--- src/rtl/mips_pkg.sv ---
// Shared definitions for the execute-stage multiply/divide unit.
package mips_pkg;

  // Number of iterations per multiply/divide; one operand bit per cycle.
  localparam int MD_ITER = 32;

  // Multiply/divide opcodes. The encodings 3'b110 and 3'b111 are reserved.
  typedef enum logic [2:0] {
    OP_MULT  = 3'b000,
    OP_MULTU = 3'b001,
    OP_DIV   = 3'b010,
    OP_DIVU  = 3'b011,
    OP_MTHI  = 3'b100,
    OP_MTLO  = 3'b101
  } muldiv_op_t;

  // Sequencer states.
  typedef enum logic [1:0] {
    IDLE  = 2'd0,
    RUN   = 2'd1,
    FIXUP = 2'd2
  } md_state_t;

  // Multiply and divide ops iterate; MTHI/MTLO and reserved codes do not.
  function automatic logic is_iter_op(input logic [2:0] op);
    return (op[2] == 1'b0);
  endfunction

endpackage

--- src/rtl/muldiv_fsm.sv ---
// Sequencer for the iterative multiply/divide: IDLE -> RUN (32 cycles) -> FIXUP -> IDLE.
// Handshake: a request is taken when start=1 with an iterative op while busy=0;
// busy stays high through RUN and FIXUP, and done pulses for one cycle after
// FIXUP, in the same cycle that the new HI/LO are visible and busy has dropped.
module muldiv_fsm
  import mips_pkg::*;
(
  input  logic      clk,
  input  logic      reset_n,
  input  logic      start,
  input  logic      iter_op,
  output md_state_t state,
  output logic      accept,
  output logic      busy,
  output logic      done
);

  localparam logic [4:0] LAST_CNT = 5'(MD_ITER - 1);

  logic [4:0] cnt;

  // A new op is accepted only from IDLE; requests while busy are dropped.
  always_comb begin
    accept = start && iter_op && (state == IDLE);
    busy   = (state != IDLE);
  end

  // State, iteration counter and the registered done pulse.
  always_ff @(posedge clk) begin
    if (!reset_n) begin
      state <= IDLE;
      cnt   <= 5'd0;
      done  <= 1'b0;
    end else begin
      done <= (state == FIXUP);
      case (state)
        IDLE: begin
          if (accept) begin
            state <= RUN;
            cnt   <= 5'd0;
          end
        end
        RUN: begin
          cnt <= cnt + 5'd1;
          if (cnt == LAST_CNT) state <= FIXUP;
        end
        FIXUP: state <= IDLE;
        default: state <= IDLE;
      endcase
    end
  end

endmodule

--- src/rtl/muldiv_unit.sv ---
// Iterative MULT/MULTU/DIV/DIVU unit with architectural HI/LO registers.
// Both multiply and divide work on operand magnitudes in a shared 64-bit
// accumulator; signs are restored in the FIXUP cycle.
module muldiv_unit
  import mips_pkg::*;
#(
  parameter int WIDTH = 32
) (
  input  logic             clk,
  input  logic             reset_n,
  input  logic             start,
  input  logic [2:0]       op,
  input  logic [WIDTH-1:0] a,
  input  logic [WIDTH-1:0] b,
  output logic             busy,
  output logic             done,
  output logic [WIDTH-1:0] hi,
  output logic [WIDTH-1:0] lo
);

  md_state_t state;
  logic      accept;

  muldiv_fsm u_fsm (
    .clk     (clk),
    .reset_n (reset_n),
    .start   (start),
    .iter_op (is_iter_op(op)),
    .state   (state),
    .accept  (accept),
    .busy    (busy),
    .done    (done)
  );

  // Latched operation context.
  logic               is_div;
  logic               neg_q;
  logic               neg_r;
  logic               div0;
  logic [WIDTH-1:0]   opnd;   // multiplicand magnitude or divisor magnitude
  logic [2*WIDTH-1:0] acc;    // mul: {partial product, multiplier}; div: {remainder, dividend/quotient}

  // Operand magnitudes; -2^(W-1) maps to 2^(W-1) which still fits unsigned.
  logic             signed_op;
  logic [WIDTH-1:0] abs_a;
  logic [WIDTH-1:0] abs_b;

  always_comb begin
    signed_op = (op == OP_MULT) || (op == OP_DIV);
    abs_a     = (signed_op && a[WIDTH-1]) ? -a : a;
    abs_b     = (signed_op && b[WIDTH-1]) ? -b : b;
  end

  // One multiply step: add multiplicand if the low multiplier bit is set, then shift right.
  logic [WIDTH:0]     mul_sum;
  logic [2*WIDTH-1:0] mul_next;

  always_comb begin
    mul_sum  = {1'b0, acc[2*WIDTH-1:WIDTH]} + {1'b0, (acc[0] ? opnd : {WIDTH{1'b0}})};
    mul_next = {mul_sum, acc[WIDTH-1:1]};
  end

  // One restoring-divide step: shift in the next dividend bit and subtract if it fits.
  // The partial remainder never exceeds WIDTH bits after a step, so the subtract
  // is done modulo 2^WIDTH and only the compare looks at the shifted-out bit.
  logic [WIDTH:0]     div_shift;
  logic               div_ok;
  logic [WIDTH-1:0]   div_sub;
  logic [2*WIDTH-1:0] div_next;

  always_comb begin
    div_shift = acc[2*WIDTH-1:WIDTH-1];
    div_ok    = (div_shift >= {1'b0, opnd});
    div_sub   = div_shift[WIDTH-1:0] - opnd;
    div_next  = {(div_ok ? div_sub : div_shift[WIDTH-1:0]), acc[WIDTH-2:0], div_ok};
  end

  // Sign fixup of the finished magnitude result into HI/LO form.
  logic [2*WIDTH-1:0] prod_fix;
  logic [WIDTH-1:0]   quot_fix;
  logic [WIDTH-1:0]   rem_fix;
  logic [WIDTH-1:0]   hi_res;
  logic [WIDTH-1:0]   lo_res;

  always_comb begin
    prod_fix = neg_q ? -acc : acc;
    quot_fix = neg_q ? -acc[WIDTH-1:0] : acc[WIDTH-1:0];
    rem_fix  = neg_r ? -acc[2*WIDTH-1:WIDTH] : acc[2*WIDTH-1:WIDTH];
    if (is_div) begin
      // Divide by zero leaves |a| as remainder, so HI = a falls out; LO is forced.
      hi_res = rem_fix;
      lo_res = div0 ? {WIDTH{1'b1}} : quot_fix;
    end else begin
      hi_res = prod_fix[2*WIDTH-1:WIDTH];
      lo_res = prod_fix[WIDTH-1:0];
    end
  end

  // Operand latch and iteration of the shared accumulator.
  always_ff @(posedge clk) begin
    if (!reset_n) begin
      is_div <= 1'b0;
      neg_q  <= 1'b0;
      neg_r  <= 1'b0;
      div0   <= 1'b0;
      opnd   <= '0;
      acc    <= '0;
    end else if (accept) begin
      is_div <= op[1];
      neg_q  <= signed_op && (a[WIDTH-1] ^ b[WIDTH-1]);
      neg_r  <= signed_op && a[WIDTH-1];
      div0   <= op[1] && (b == '0);
      opnd   <= op[1] ? abs_b : abs_a;
      acc    <= {{WIDTH{1'b0}}, (op[1] ? abs_a : abs_b)};
    end else if (state == RUN) begin
      acc <= is_div ? div_next : mul_next;
    end
  end

  // Architectural HI/LO: written at FIXUP or by MTHI/MTLO from IDLE.
  always_ff @(posedge clk) begin
    if (!reset_n) begin
      hi <= '0;
      lo <= '0;
    end else if (state == FIXUP) begin
      hi <= hi_res;
      lo <= lo_res;
    end else if (start && (state == IDLE)) begin
      if (op == OP_MTHI) hi <= a;
      if (op == OP_MTLO) lo <= a;
    end
  end

endmodule

--- config.mk ---
export PLATFORM = asap7
export DESIGN_NAME = muldiv_unit
export DESIGN_NICKNAME = d
export VERILOG_FILES = /design/src/rtl/mips_pkg.sv /design/src/rtl/muldiv_fsm.sv /design/src/rtl/muldiv_unit.sv
export SDC_FILE = /design/constraint.sdc
export NUM_CORES = 1
export LEC_CHECK = 0
export BUFFER_PORTS_ARGS = -buffer_cell BUFx2_ASAP7_75t_R
export CORE_ASPECT_RATIO = 0.8
export CORE_MARGIN = 1
export CORE_UTILIZATION = 35
export CORNER = TC
export DETAILED_ROUTE_END_ITERATION = 10
export PLACE_DENSITY = 0.58
export SLEW_MARGIN = 0
export SYNTH_ARGS = -nofsm -noshare
export SYNTH_HDL_FRONTEND = slang
export SYNTH_HIERARCHICAL = 1
export SYNTH_MINIMUM_KEEP_SIZE = 0
export SYNTH_SLANG_ARGS = --single-unit
--- constraint.sdc ---
# times in ps, capacitances in fF
create_clock -name clk -period 1580 [get_ports clk]
set_input_delay 158 -clock clk [delete_from_list [all_inputs] [get_ports clk]]
set_output_delay 158 -clock clk [all_outputs]
set_load 0.5 [all_outputs]
**After elaboration in Yosys (flattened, before gate mapping)**

Index checks and enable logic that the tools add are counted.

- Add/subtract/negate cells: 8
- $lt $le $gt $ge: 1
- Equal/unequal tests: 8
- Muxes and demuxes: 26
- Bitwise operators: 3
- Reduce and logical (&&, ||, !) cells: 22

Operators by type and width:

| cell | count |
|---|---|
| two-way mux 32 bit | 19 |
| two-way mux 64 bit | 2 |
| negation 32 bit | 4 |
| negation 64 bit | 1 |
| adder 32 x 32 -> 33 bit | 1 |
| >= comparator 33 x 32 -> 1 bit | 1 |
| logical NOT 32 bit | 1 |
| subtractor 32 bit | 1 |
| nonzero test 2 bit | 6 |
| case mux 5 bit (2 select lines) | 1 |
| AND reduction 2 bit | 4 |
| logical AND 1 bit | 7 |
| equality test 3 bit, second input constant | 2 |
| adder 5 x 1 -> 5 bit, second input constant | 1 |
| equality test 5 bit, second input constant | 1 |
| two-way mux 5 bit | 1 |
| two-way mux 2 bit | 2 |
| case mux 2 bit (2 select lines) | 1 |
| equality test 3 x 2 -> 1 bit, second input constant | 1 |
| logical NOT 3 bit | 1 |
| equality test 2 x 1 -> 1 bit, second input constant | 1 |
| equality test 2 bit, second input constant | 1 |
| logical NOT 2 bit | 1 |
| != test 2 x 1 -> 1 bit, second input constant | 1 |
| 5 further kinds | 6 |

- Register bits: 172
- Output and inout port bits: 66
- Logic and storage cells: 80

**Depth between registers and ports, before layout**

Gate-level depths: netlist (run 1).

- Depth in word-level cells: 6
- Mapped depth: 19
- Mapped depth without buffers: 13

**By module**

The synthesis (run 1) kept the hierarchy.

Modules (own cells, without submodules):

| module | instances | cells an instance | area each (µm²) | seq. area each (µm²) |
|---|---|---|---|---|
| muldiv_unit | 1 | 2300 | 263.563 | 47.822 |
| muldiv_fsm | 1 | 47 | 6.255 | 2.333 |

**Worst setup path after synthesis (run 1)**

Ideal clock, no wire load.

- Kind: reg-to-reg
- Start point: register acc[0]
- End point: register acc[57]
- Arrival time: 639.4 ps
- Data required time: 1562.6 ps
- Slack: 923.2 ps
- Cell stages (with the launch flop): 20
- Path buffers: 6
- Period minus slack after synthesis: 656.8 ps
- Cells stage by stage: DFFHQNx1 BUFx2 BUFx2 BUFx2 BUFx2 BUFx2 BUFx2 OR3x1 FAx1 INVx1 OR4x1 OA21x2 AO21x1 AO21x1 AO21x1 AO21x1 AO21x1 NAND3x1 AND3x1 OA21x2

- Longest elaborated chain between the ends: 3

Ends and longest elaborated chain:

| element | RTL line | RTL |
|---|---|---|
| from (decl) | muldiv_unit.sv:41 | `logic [2*WIDTH-1:0] acc;` |
| from (signal assigned) | muldiv_unit.sv:114 | `acc <= {{WIDTH{1'b0}}, (op[1] ? abs_a : abs_b)};` |
| from (signal assigned) | muldiv_unit.sv:116 | `acc <= is_div ? div_next : mul_next;` |
| two-way mux 32 bit | muldiv_unit.sv:59 | `mul_sum = {1'b0, acc[2*WIDTH-1:WIDTH]} + {1'b0, (acc[0] ? opnd : {WIDTH{1'b0}})};` |
| adder 32 x 32 -> 33 bit | muldiv_unit.sv:59 |  |
| two-way mux 64 bit | muldiv_unit.sv:116 |  |

No other way between the ends.
A chain may end at the register's enable or synchronous reset.

**Worst setup path in the final report (run 1)**

- Start point: input op[2]
- End point: register acc[16]

- Elaborated cells on any way between the ends: 13
- Those cells by class: 1 x eq/ne; 4 x mux; 1 x bitwise; 7 x reduce/logical

RTL lines:

| element | RTL line | RTL |
|---|---|---|
| from (decl) | muldiv_unit.sv:12 | `input logic [2:0] op,` |
| inverter 1 bit (*) | mips_pkg.sv:26 | `return (op[2] == 1'b0);` |
| logical AND 1 bit (*) (2 in series) | muldiv_fsm.sv:24 | `accept = start && iter_op && (state == IDLE);` |
| named net accept | muldiv_unit.sv:22 | `logic accept;` |
| two-way mux 32 bit or nonzero test 2 bit (tied branches) | - |  |

Mark *: on every way through the listed nets, which the timed path passes. The rest lies on a longest branch.

==> summary.md, run 1 <==
| Metric | Value |
|---|---|
| Post-CTS Resized | 0 |
| Achievable Freq | 1580 MHz |
| Routability cong. | 0.633 |
| Syn_area_per_cell | 0.115 µm² |
| TNS Setup | 0 ps |
| Setup CP Type | in -> reg |
| CTS H-tree depth | 4 |
| RR Endpoint | acc[16] |
| Peak supply drop | 0.838 mV |
| 1st-iter DRT viols | 756 |
| Hold Path Cell Cnt | 1 |
| Hold Path Origin | div0 |
| Prevailing post-synth register cell | DFFHQNx1 |
| DIE AREA | 887 µm² |
| GRT Overall Usage | 11.3% |
| Post-Syn Area | 270 µm² |
| Nature of the critical path startpoint | primary input |
| Vias in the first global route | 19500 |
| Setup violations, final | 0 |
| Hold Path Sink | div0 |
| Status | finished, final reports clean |
| Period minus WS final | roughly 630 ps |
| Starting density of the core | 35.4% |
| Reg clk slew, reported paths | 15 ps |
| Max-cap violations | 0 |
| Syn_nets | 2419 |
| Pre-CTS WS | 901 ps |
| Sequential area share after synthesis | a little under a fifth |
| Gr ovfl total | 0 |
| Io pins | 136 |
| Largest net degree at the start of global routing | 65 |
| DR pass1 iterations | 5 |
| Leakage Power | 0.267 µW |
| Worst endpoint data arrival time | 701 ps |
| Worst R2R Path Depth | 7 |
| Post-synthesis async set-or-reset flop share | 0% |
| Flop2flop setup slack | 951 ps |
| Nets | 2394 |
| Synth unique cells | 46 |
| Drc violations | 0 |
| Avg Vias per Cell | approximately 9 |
| Post-layout util | 37.1% |
| Period utilisation layout | 40.0% |
| Worst-Margin Slew | between 200 and 300 ps |
| Slew Limit Fails | 0 |
| Fin Clk Skew | 8.04 ps |
| CORE AREA | ~760 µm² |
| M3 wire length | 3.75 mm |
| Antenna cells | 0 |
| Layout area overhead | 4.68% |
| Num CTS Buffers | 17 |
| CTS tree | built |
| Hold Violations, Final | 0 |
| Setup WS post-layout | 948 ps |
| Vias post-DR | 23100 |
| Tightest Hold Check Type | reg -> reg |
| Share of layout cells above drive strength 1 | 44.7% |
| Routed wl M4 | 1.27 mm |
| Postcts setup bufs | 0 |
| RR Startpoint | u_fsm/state[1] |
| WL final | 8.64 mm |
| Worst skew pair latency | ~85 ps |
| Die Wd | 33.0 µm |
| Relative slew margins | roughly a fifth |
| Pwr/cell area | 1920 nW/µm² |
| Synthesized flop and latch total | 172 |
| CP Capture Type | flip-flop |
| Clk Tree Root Cell | BUFx8 |
| Port-buffer cells | 135 |
| DRT antenna net count | 0 |
| M2 wire length | 3.48 mm |
| RSZ-0062 raised after global routing | false |
| CP max FO | 59 |
| Die H | about 27 µm |
| Wirelength per Cell | 3.37 µm |
| Site Rows | 91 |
| Yosys warning count | 33 |
| Placed instance count | 2531 |
| Final Instance Count excl. Fillers | 2563 |
| Worst path required time | 1649 ps |
| Post-Synthesis Cells | 2347 |
| First-pass GRT wire length | 12.2 mm |
| Clk sink count | 172 |
| Hold Buf Count CTS | 0 |
| Max Root-Sink Buffers | 2 |
| Hpwl dp | between 6 and 7 mm |
[worst max-delay path by stage]
stage / from / to / depth (start not counted)
final: op[2] / acc[16] / 9
after global routing: acc[0] / acc[60] / 12
after CTS: acc[0] / acc[60] / 12
after detailed placement: op[2] / acc[26] / 9
after global placement: op[2] / acc[12] / 9
after floorplan: acc[0] / acc[57] / 19
[critical path, stage by stage]
cell     delay [ps]
BUFx2            21
INVx1            14
AND4x1           20
BUFx3            60
INVx1           155
AND3x1          137
INVx1            23
OA222x2          36
OA211x2          35
[Yosys cell counts, drive strengths merged, types with 21 or more instances]
cell | count | area (µm²)
OAI21 | 39 | 4.55
BUF | 190 | 14.0
NOR2 | 87 | 7.61
NAND2 | 147 | 12.9
OR4 | 27 | 2.76
OA211 | 161 | 18.8
AO221 | 50 | 7.30
AND3 | 94 | 8.22
DFFHQN | 172 | 50.2
AND4 | 34 | 3.48
XNOR2 | 201 | 32.3
MAJ | 32 | 4.20
AND2 | 187 | 16.4
INV | 215 | 9.42
OR3 | 78 | 6.82
AO21 | 211 | 18.5
AOI211 | 21 | 3.67
OA21 | 136 | 13.9
XOR2 | 45 | 7.22
AO32 | 24 | 2.81
OR2 | 63 | 5.51
AOI21 | 32 | 3.73
[cell usage in the layout, fill, tap and decap left out, types with 45 or more instances in the layout]
master / synthesis / layout
OA21x2: 136 / 136
DFFHQNx1: 172 / 169
AO221x1: 49 / 49
BUFx2: 188 / 135
XNOR2x2: 199 / 199
NOR2x1: 87 / 87
XOR2x2: 45 / 45
AND2x2: 187 / 187
INVx1: 214 / 213
OR3x1: 78 / 78
NAND2x1: 147 / 147
AO21x1: 211 / 211
AND3x1: 94 / 94
OA211x2: 161 / 161
OR2x2: 63 / 63
[power by group]
group,internal (µW),total (µW),switching (µW)
Sequential,140,163,23.1
Clock,107,171,64.6
Combinational,110,209,98.6
[through the flow]
| step | power, µW | area, µm² | hold slack (ps) |
|---|---|---|---|
| after global routing | 554 | 282 | 56.1 |
| after detailed placement | 372 | 273 | 54.3 |
| final | 543 | 282 | 54.8 |
| after CTS | 539 | 282 | 54.6 |
| after floorplan | 342 | 270 | 52.0 |
| after global placement | 371 | 273 | 53.3 |
[state kept, by name, indices dropped and copies added (netlist names), 2 cells and up]
name,cells
u_fsm/cnt,5
acc,64
lo,32
u_fsm/state,2
hi,32
opnd,32
[logic make-up (layout without fill, tap and decap cells)]
kind of cell	count (synthesis)	count (layout)	share of synthesized area [%]
and+or+nand+nor	761	761	25.7
AOI/OAI and AO/OA	729	729	30.7
buffers and inverters	405	393	8.68
xor gates and xnor gates	246	246	14.6
DFF	172	172	18.6
adders and majority gates	34	34	1.71
[layout make-up]
class                           count  area [µm²]
Inverter                          215        9.43
Sequential cell                   172        50.2
Clock buffer                       24        7.58
Fill cell                        3679         479
Timing Repair Buffer              146        10.8
Tap cell                          228        6.65
Clock inverter                      8        1.52
Multi-Input combinational cell   1770         196
[routing by layer]
metal	global-route usage (%)	part of all wire, %	vias to the layer above
M1	-	-	8182
M7	0	0	-
M4	5.54	15	157
M2	28.4	40	12900
M3	20.2	43	1812
M6	0	0.081	0
M5	1.37	1.5	9
(Power assumes the default switching activity.)
==> run 2, diff against run 1 <==
clock period = 590 ps   (was 1580 ps; I/O delays follow)
==> run 2 against run 1 <==
Effect of this change: clock-buffer cell count is 2 lower; first-iteration DRC count is 2.6% lower; via count is 1.2% higher; global-route usage is 0.26 points higher; total power grew to 2.7 times the previous value; cell area is 1.9% higher; largest power group unchanged; critical path depth is 4 higher; largest cell class unchanged; clock power grew to 2.5 times the previous value; critical endpoint is now acc[61].
==> summary.md, run 2 (synthesized netlist as in run 1, its figures left out) <==
| Metric | Value |
|---|---|
| Hpwl dp | 6.93 mm (+3.7%) |
| Fillers | 3723 (+1.2%) |
| CTS H-tree depth | 4 (unchanged) |
| Peak supply drop | 2.30 mV (+170%) |
| Period minus WS final | slightly below 600 ps |
| Max-cap violations | 0 (unchanged) |
| Worst path required time | 665 ps (-984 ps) |
| Hold Buf Count CTS | 0 (unchanged) |
| Achievable Freq | 1720 MHz |
| Slew Limit Fails | 0 (unchanged) |
| Placed cell areas | 279 µm² (+2.2%) |
| Worst skew pair latency | 86 ps (about the same) |
| Pre-CTS WS | 40.8 ps (-860 ps) |
| Vias post-DR | 23300 (+1.2%) |
| Routability cong. | 0.621 (-2.0%) |
| Setup CP Type | reg -> reg |
| Most flop-heavy register | acc |
| Reg clk slew, reported paths | 18 ps (+3 ps) |
| Tightest Hold Check Type | in -> reg |
| Gr ovfl total | 0 (unchanged) |
| Site Rows | 91 (unchanged) |
| 1st-iter DRT viols | 736 (-2.6%) |
| Die H | 26.8 µm (unchanged) |
| Largest net degree at the start of global routing | 65 (unchanged) |
| Max Root-Sink Buffers | 2 (unchanged) |
| Hold Violations, Final | 0 (unchanged) |
| Port-buffer cells | 135 (unchanged) |
| Most frequent cells in the layout | INVx1 (213), AO21x1 (210), XNOR2x2 (199), AND2x2 (187), DFFHQNx1 (169) |
| Setup WS post-layout | 10.2 ps (-938 ps) |
| Postcts setup bufs | 0 (unchanged) |
| Share of layout cells above drive strength 1 | 46.3% (+1.6 points) |
| Leakage Power | 0.278 µW (+4.1%) |
| Starting density of the core | 35.4% (unchanged) |
| Nets | 2461 (+2.8%) |
| Num CTS Buffers | 17 (unchanged) |
| Drc violations | 0 (unchanged) |
| DR pass1 iterations | 4 (-1) |
| CP Capture Type | flip-flop |
| Post-CTS Resized | 0 (unchanged) |
| Largest register FFs | 64 (unchanged) |
| First-pass GRT wire length | 12.4 mm (+1.5%) |
| Commonest non-fill, non-tap cell in the layout | INVx1 |
| Worst-Margin Slew | 240 ps (-14.1 ps) |
| Hold WS | 24.4 ps (-30.3 ps) |
| Pwr/cell area | 5010 nW/µm² (+160%) |
| WL final | 8.83 mm (+2.2%) |
| DIE AREA | 887 µm² (unchanged) |
| CP max FO | 59 (unchanged) |
| Nature of the critical path startpoint | flip-flop |
| TNS Setup | 0 ps (unchanged) |
| GRT Overall Usage | 11.6% (+0.26 points) |
| DRT antenna net count | 0 (unchanged) |
| Clk sink count | 172 (unchanged) |
| Power Total | 1440 µW (+170%) |
| Period utilisation layout | between 90% and 100% |
| Antenna cells | 0 (unchanged) |
| Final instance area | 288 µm² (+1.9%) |
| Io pins | 136 (unchanged) |
| Clk Tree Root Cell | BUFx8 |
| Avg Vias per Cell | 8.88 (-1.4%) |
| Setup violations, final | 0 (unchanged) |
| CTS tree | built |
| Worst endpoint data arrival time | 655 ps (-46 ps) |
| Fin Clk Skew | 9.55 ps (+1.50 ps) |
| Status | finished, final reports clean |
| RSZ-0062 raised after global routing | false |
| CORE AREA | 762 µm² (unchanged) |
| Vias in the first global route | 19600 (+0.50%) |
| Relative slew margins | 25.1% (+4.4 points) |
| Wirelength per Cell | 3.36 µm (-0.43%) |
| Layout area overhead | 6.71% |
| Die Wd | 33.0 µm (unchanged) |
==> run 2: cell types whose count changed in the layout (fill, tap and decap cells not counted), sizes merged <==
cell  delta
INV      +2
BUF     +65
==> run 2: final timing paths <==
check                            start        to  slack [ps]  cells after the start
worst min-delay path             b[26]  opnd[26]          24                      4
worst max register to register  acc[0]   acc[61]          10                     13
worst max-delay path            acc[0]   acc[61]          10                     13
worst min register to register    div0      div0          53                      1
==> run 2: area by class of cell <==
| class | count | area (µm²) | share of cell area, % |
|---|---|---|---|
| Sequential cell | 172 | 50.2 | 17.4 |
| Multi-Input combinational cell | 1770 | 196 | 68.2 |
| Clock inverter | 10 | 1.66 | 0.577 |
| Timing Repair Buffer | 213 | 16.9 | 5.87 |
| Tap cell | 228 | 6.65 | 2.31 |
| Clock buffer | 22 | 6.81 | 2.36 |
| Inverter | 215 | 9.43 | 3.28 |
==> run 2: metal layers <==
layer / vias to the layer above / routed length [µm] / GRT usage [%]
M1: 8316 / - / -
M2: 12900 / 3530 / 29.5
M3: 1934 / 3790 / 20.3
M4: 161 / 1380 / 5.47
M5: 0 / 126 / 1.48
M6: 0 / 0 / 0
M7: - / 0 / 0
==> run 2: per-stage QoR <==
stage | std cells | util, %
after floorplan | 2347 | -
after global placement | 2598 | 36.7
after detailed placement | 2598 | 36.7
after CTS | 2630 | 37.8
after global routing | 2630 | 37.8
final | 2630 | 37.8
==> run 2: critical path, stage by stage (launching register included) <==
cell and delay [ps]:
DFFHQNx3 96, BUFx10 44, BUFx3 74, NOR2x1 22, XNOR2x2 45, AND2x2 30, INVx1 10, OA22x2 27
OA211x2 33, OA21x2 24, NOR2x1 9, OR4x1 39, AO21x1 28, OA31x2 26
==> run 2: power breakdown <==
group	total (µW)	switching, µW	internal (µW)
logic	600	296	304
registers	410	35.2	375
clock network	431	174	257
total	1440	505	936
==> run 3, diff against run 2 <==
ABC_AREA = 1   (was unset)
==> run 3 against run 2 <==
Effect of this change: clock power down 5.3%; sequential cell count is the same; die area grew 16%; via count increased by 12%; non-clock buffer count is 38 lower; global-route usage about the same; critical path depth unchanged; total power grew 12%; clock-buffer cell count fell by 5; clock skew down 0.31 ps; worst setup slack improved by 85 ps.
==> summary.md, run 3 <==
| Metric | Value |
|---|---|
| Max Root-Sink Buffers | 2 (unchanged) |
| Syn_nets | 3028 (+25%) |
| Gr ovfl total | 0 (unchanged) |
| Relative slew margins | 24.4% (-0.72 points) |
| RR Startpoint | acc[55] |
| Die H | 28.9 µm (+7.8%) |
| Peak supply drop | 2.71 mV (+18%) |
| Hold Path Sink | opnd[26] |
| List of most frequent post-synthesis cells | INVx1 (394), AOI21x1 (387), NAND2x1 (312), NOR2x1 (309), AO21x1 (236) |
| Avg Vias per Cell | 8.05 (-9.3%) |
| Hold Buf Count CTS | 0 (unchanged) |
| Wirelength per Cell | 3.13 µm (-6.9%) |
| M3 wire length | 4.02 mm (+6.0%) |
| NetSw | 717 µW (+42%) |
| Post-CTS Resized | 0 (unchanged) |
| DRT antenna net count | 0 (unchanged) |
| Largest cells by area after synthesis | DFFHQNx1 (16%), AOI21x1 (14%), NAND2x1 (8.6%) |
| Clk network pwr share | 25.3% (-4.6 points) |
| Worst path required time | 658 ps (-7 ps) |
| Post-Synthesis Cells | 2956 (+26%) |
| Share of layout cells above drive strength 1 | 25.0% (-21 points) |
| Worst endpoint data arrival time | 562 ps (-92 ps) |
| RSZ-0062 raised after global routing | false |
| DIE AREA | 1030 µm² (+16%) |
| Routability cong. | 0.643 (+3.5%) |
| Synth unique cells | 44 (-4.3%) |
| Max-cap violations | 0 (unchanged) |
| Register area | 50.2 µm² (unchanged) |
| Slew Limit Fails | 0 (unchanged) |
| CTS tree | built |
| Clk Tree Root Cell | BUFx8 |
| Setup violations, final | 0 (unchanged) |
| Yosys warning count | 33 (unchanged) |
| Post-Syn Area | 317 µm² (+18%) |
| Synthesized flop and latch total | 172 (unchanged) |
| Final Instance Count excl. Fillers | 3239 (+23%) |
| Hold Path Cell Cnt | 4 (unchanged) |
| Hold Violations, Final | 0 (unchanged) |
| Prevailing post-synth register cell | DFFHQNx1 |
| Most flop-heavy register | acc |
| CTS H-tree depth | 4 (unchanged) |
| Nets | 3050 (+24%) |
| M2 wire length | 4.44 mm (+26%) |
| Most frequent cell after synthesis | INVx1 |
| Worst R2R Path Depth | 13 (unchanged) |
| Worst path slowest cell | DFFHQNx1 |
| Io pins | 136 (unchanged) |
| Layout area overhead | 4.99% |
| Most frequent cells in the layout | INVx1 (390), AOI21x1 (387), NAND2x1 (312), NOR2x1 (309), AO21x1 (236) |
| Logic pwr share | 48.4% (+6.8 points) |
| Setup CP Type | reg -> reg |
| Reg clk slew, reported paths | 19 ps (about the same) |
| Status | finished, final reports clean |
| Sequential area share after synthesis | 15.8% (-2.8 points) |
| Vias in the first global route | 21600 (+10%) |
| Hold Path Origin | b[26] |
| Hpwl dp | 8.44 mm (+22%) |
| DR pass1 iterations | 4 (unchanged) |
| Leakage Power | 0.302 µW (+8.9%) |
| Nature of the critical path startpoint | flip-flop |
| Post-synthesis async set-or-reset flop share | 0% (unchanged) |
| TNS Setup | 0 ps (unchanged) |
| Largest register FFs | 64 (unchanged) |
| Vias post-DR | 26100 (+12%) |
| Tightest Hold Check Type | in -> reg |
| CP Capture Type | flip-flop |
| Flop2flop setup slack | 95 ps (+85 ps) |
| Die Wd | 35.7 µm (+7.9%) |
| Worst skew pair latency | 86 ps (about the same) |
| First-pass GRT wire length | 14.1 mm (+13%) |
| Fin Clk Skew | 9.24 ps (-0.309 ps) |
| Postcts setup bufs | 0 (unchanged) |
| WL final | 10.1 mm (+15%) |
| Max stage delay on crit path | 94 ps (-2 ps) |
| Post-layout util | 37.1% (-0.69 points) |
| Worst-path cell chain | INVx1 -> NAND2x1 -> AOI21x1 -> AOI21x1 -> INVx1 -> AOI21x1 -> OAI21x1 -> OAI21x1 -> NAND2x2 -> BUFx6f -> AOI21x1 -> OAI21x1 -> AOI21x1 |
| Largest net degree at the start of global routing | 81 (+25%) |
| Syn_area_per_cell | 0.107 µm² (-6.6%) |
| Fillers | 4613 (+24%) |
| CORE AREA | 898 µm² (+18%) |
| Flop pwr share | 26.3% (-2.1 points) |
| Clk sink count | 172 (unchanged) |
| Starting density of the core | 35.4% (-0.079 points) |
| Synth area leader | DFFHQNx1 |
| Pwr/cell area | 4830 nW/µm² (-3.5%) |
| Placed instance count | 3206 (+23%) |
| Drc violations | 0 (unchanged) |
| Period minus WS final | 495 ps (-85.0 ps) |
| Top-area cell type share of the netlist area | 15.8% (-2.8 points) |
| Routed wl M4 | 1.52 mm (+9.8%) |
| Site Rows | 99 (+8.8%) |
| RR Endpoint | acc[43] |
| Power Total | 1610 µW (+12%) |
| P_int | 892 µW (-4.7%) |
| CP max FO | 27 (-54%) |
| Period utilisation layout | 83.9% (-14 points) |
| Crit-path most repeated cell | AOI21x1 |
| Worst-Margin Slew | 242 ps (+2.29 ps) |
| Port-buffer cells | 135 (unchanged) |
| Antenna cells | 0 (unchanged) |
| Multi-input gate area | 235 µm² (+19%) |
| Achievable Freq | 2020 MHz (+17%) |
| 1st-iter DRT viols | 438 (-40%) |
| Num CTS Buffers | 17 (unchanged) |
| GRT Overall Usage | 11.5% (-0.013 points) |
| Sw frac | 44.6% (+9.5 points) |
| Commonest non-fill, non-tap cell in the layout | INVx1 |
[run 3: cell types whose count changed in the layout (fill, tap and decap cells not counted), moves of 154 or more]
| cell | previous run | this run |
|---|---|---|
| NOR2x1 | 87 | 309 |
| AOI21x1 | 32 | 387 |
| OAI21x1 | 39 | 193 |
| XNOR2x2 | 199 | 39 |
| NAND2x1 | 147 | 312 |
| OA211x2 | 161 | 6 |
| INVx1 | 213 | 390 |
[run 3: how the worst max path moves through the flow]
stage | from | endpoint | slack, ps
3_3_place_gp | acc[37] | acc[33] | 112
3_5_place_dp | acc[37] | acc[33] | 105
2_1_floorplan | acc[0] | acc[61] | 207
6_report | acc[55] | acc[43] | 95
5_1_grt | acc[55] | acc[44] | 85
4_1_cts | acc[37] | acc[33] | 110
[run 3: kinds of logic (layout without fill, tap and decap cells)]
logic type,Yosys count,count (layout),share of synthesized area [%]
xor+xnor,188,188,9.52
simple gates,968,968,28.2
flops,172,172,15.8
fa+ha+maj,3,3,0.170
compound gates,1039,1039,36.0
buf+inv,586,621,10.3
[run 3: critical path: cells and delay by family (launching register included)]
| kind | cells | cell delay, ps |
|---|---|---|
| compound gates | 8 | 148 |
| flops | 1 | 94 |
| simple gates | 2 | 85 |
| buf+inv | 3 | 130 |
[run 3: metrics by stage]
| stage | area (µm²) | setup slack (ps) | hold slack (ps) |
|---|---|---|---|
| finish | 333 | 95.2 | 17.9 |
| global route | 333 | 85.4 | 14.1 |
| detailed placement | 324 | 105 | 56.1 |
| CTS | 333 | 110 | 10.9 |
| floorplan | 317 | 207 | 52.0 |
| global placement | 324 | 112 | 55.6 |
[run 3: cell type report]
class | instances | share of cell area [%]
multi-input cells | 2198 | 70.4
flip-flops and latches | 172 | 15.1
inverters | 414 | 5.58
repair buffers | 175 | 4.21
well taps | 248 | 2.17
clock buffers | 17 | 1.59
clock inverters | 15 | 0.993
[run 3: power by group through the flow]
stage               clock, µW  sequential (µW)  combinational (µW)
finish                    408              423                 779
floorplan                   0              405                 693
global route              420              424                 810
detailed placement          0              434                 771
CTS                       408              422                 773
global placement            0              433                 772
[run 3: routing by layer]
| metal | global-route usage (%) | vias up | part of all wire, % |
|---|---|---|---|
| M1 | - | 9685 | - |
| M2 | 30.8 | 14400 | 44 |
| M3 | 18.8 | 1856 | 40 |
| M4 | 5.73 | 109 | 15 |
| M5 | 1.60 | 6 | 1.4 |
| M6 | 0 | 4 | 0 |
| M7 | 0 | - | 0.079 |
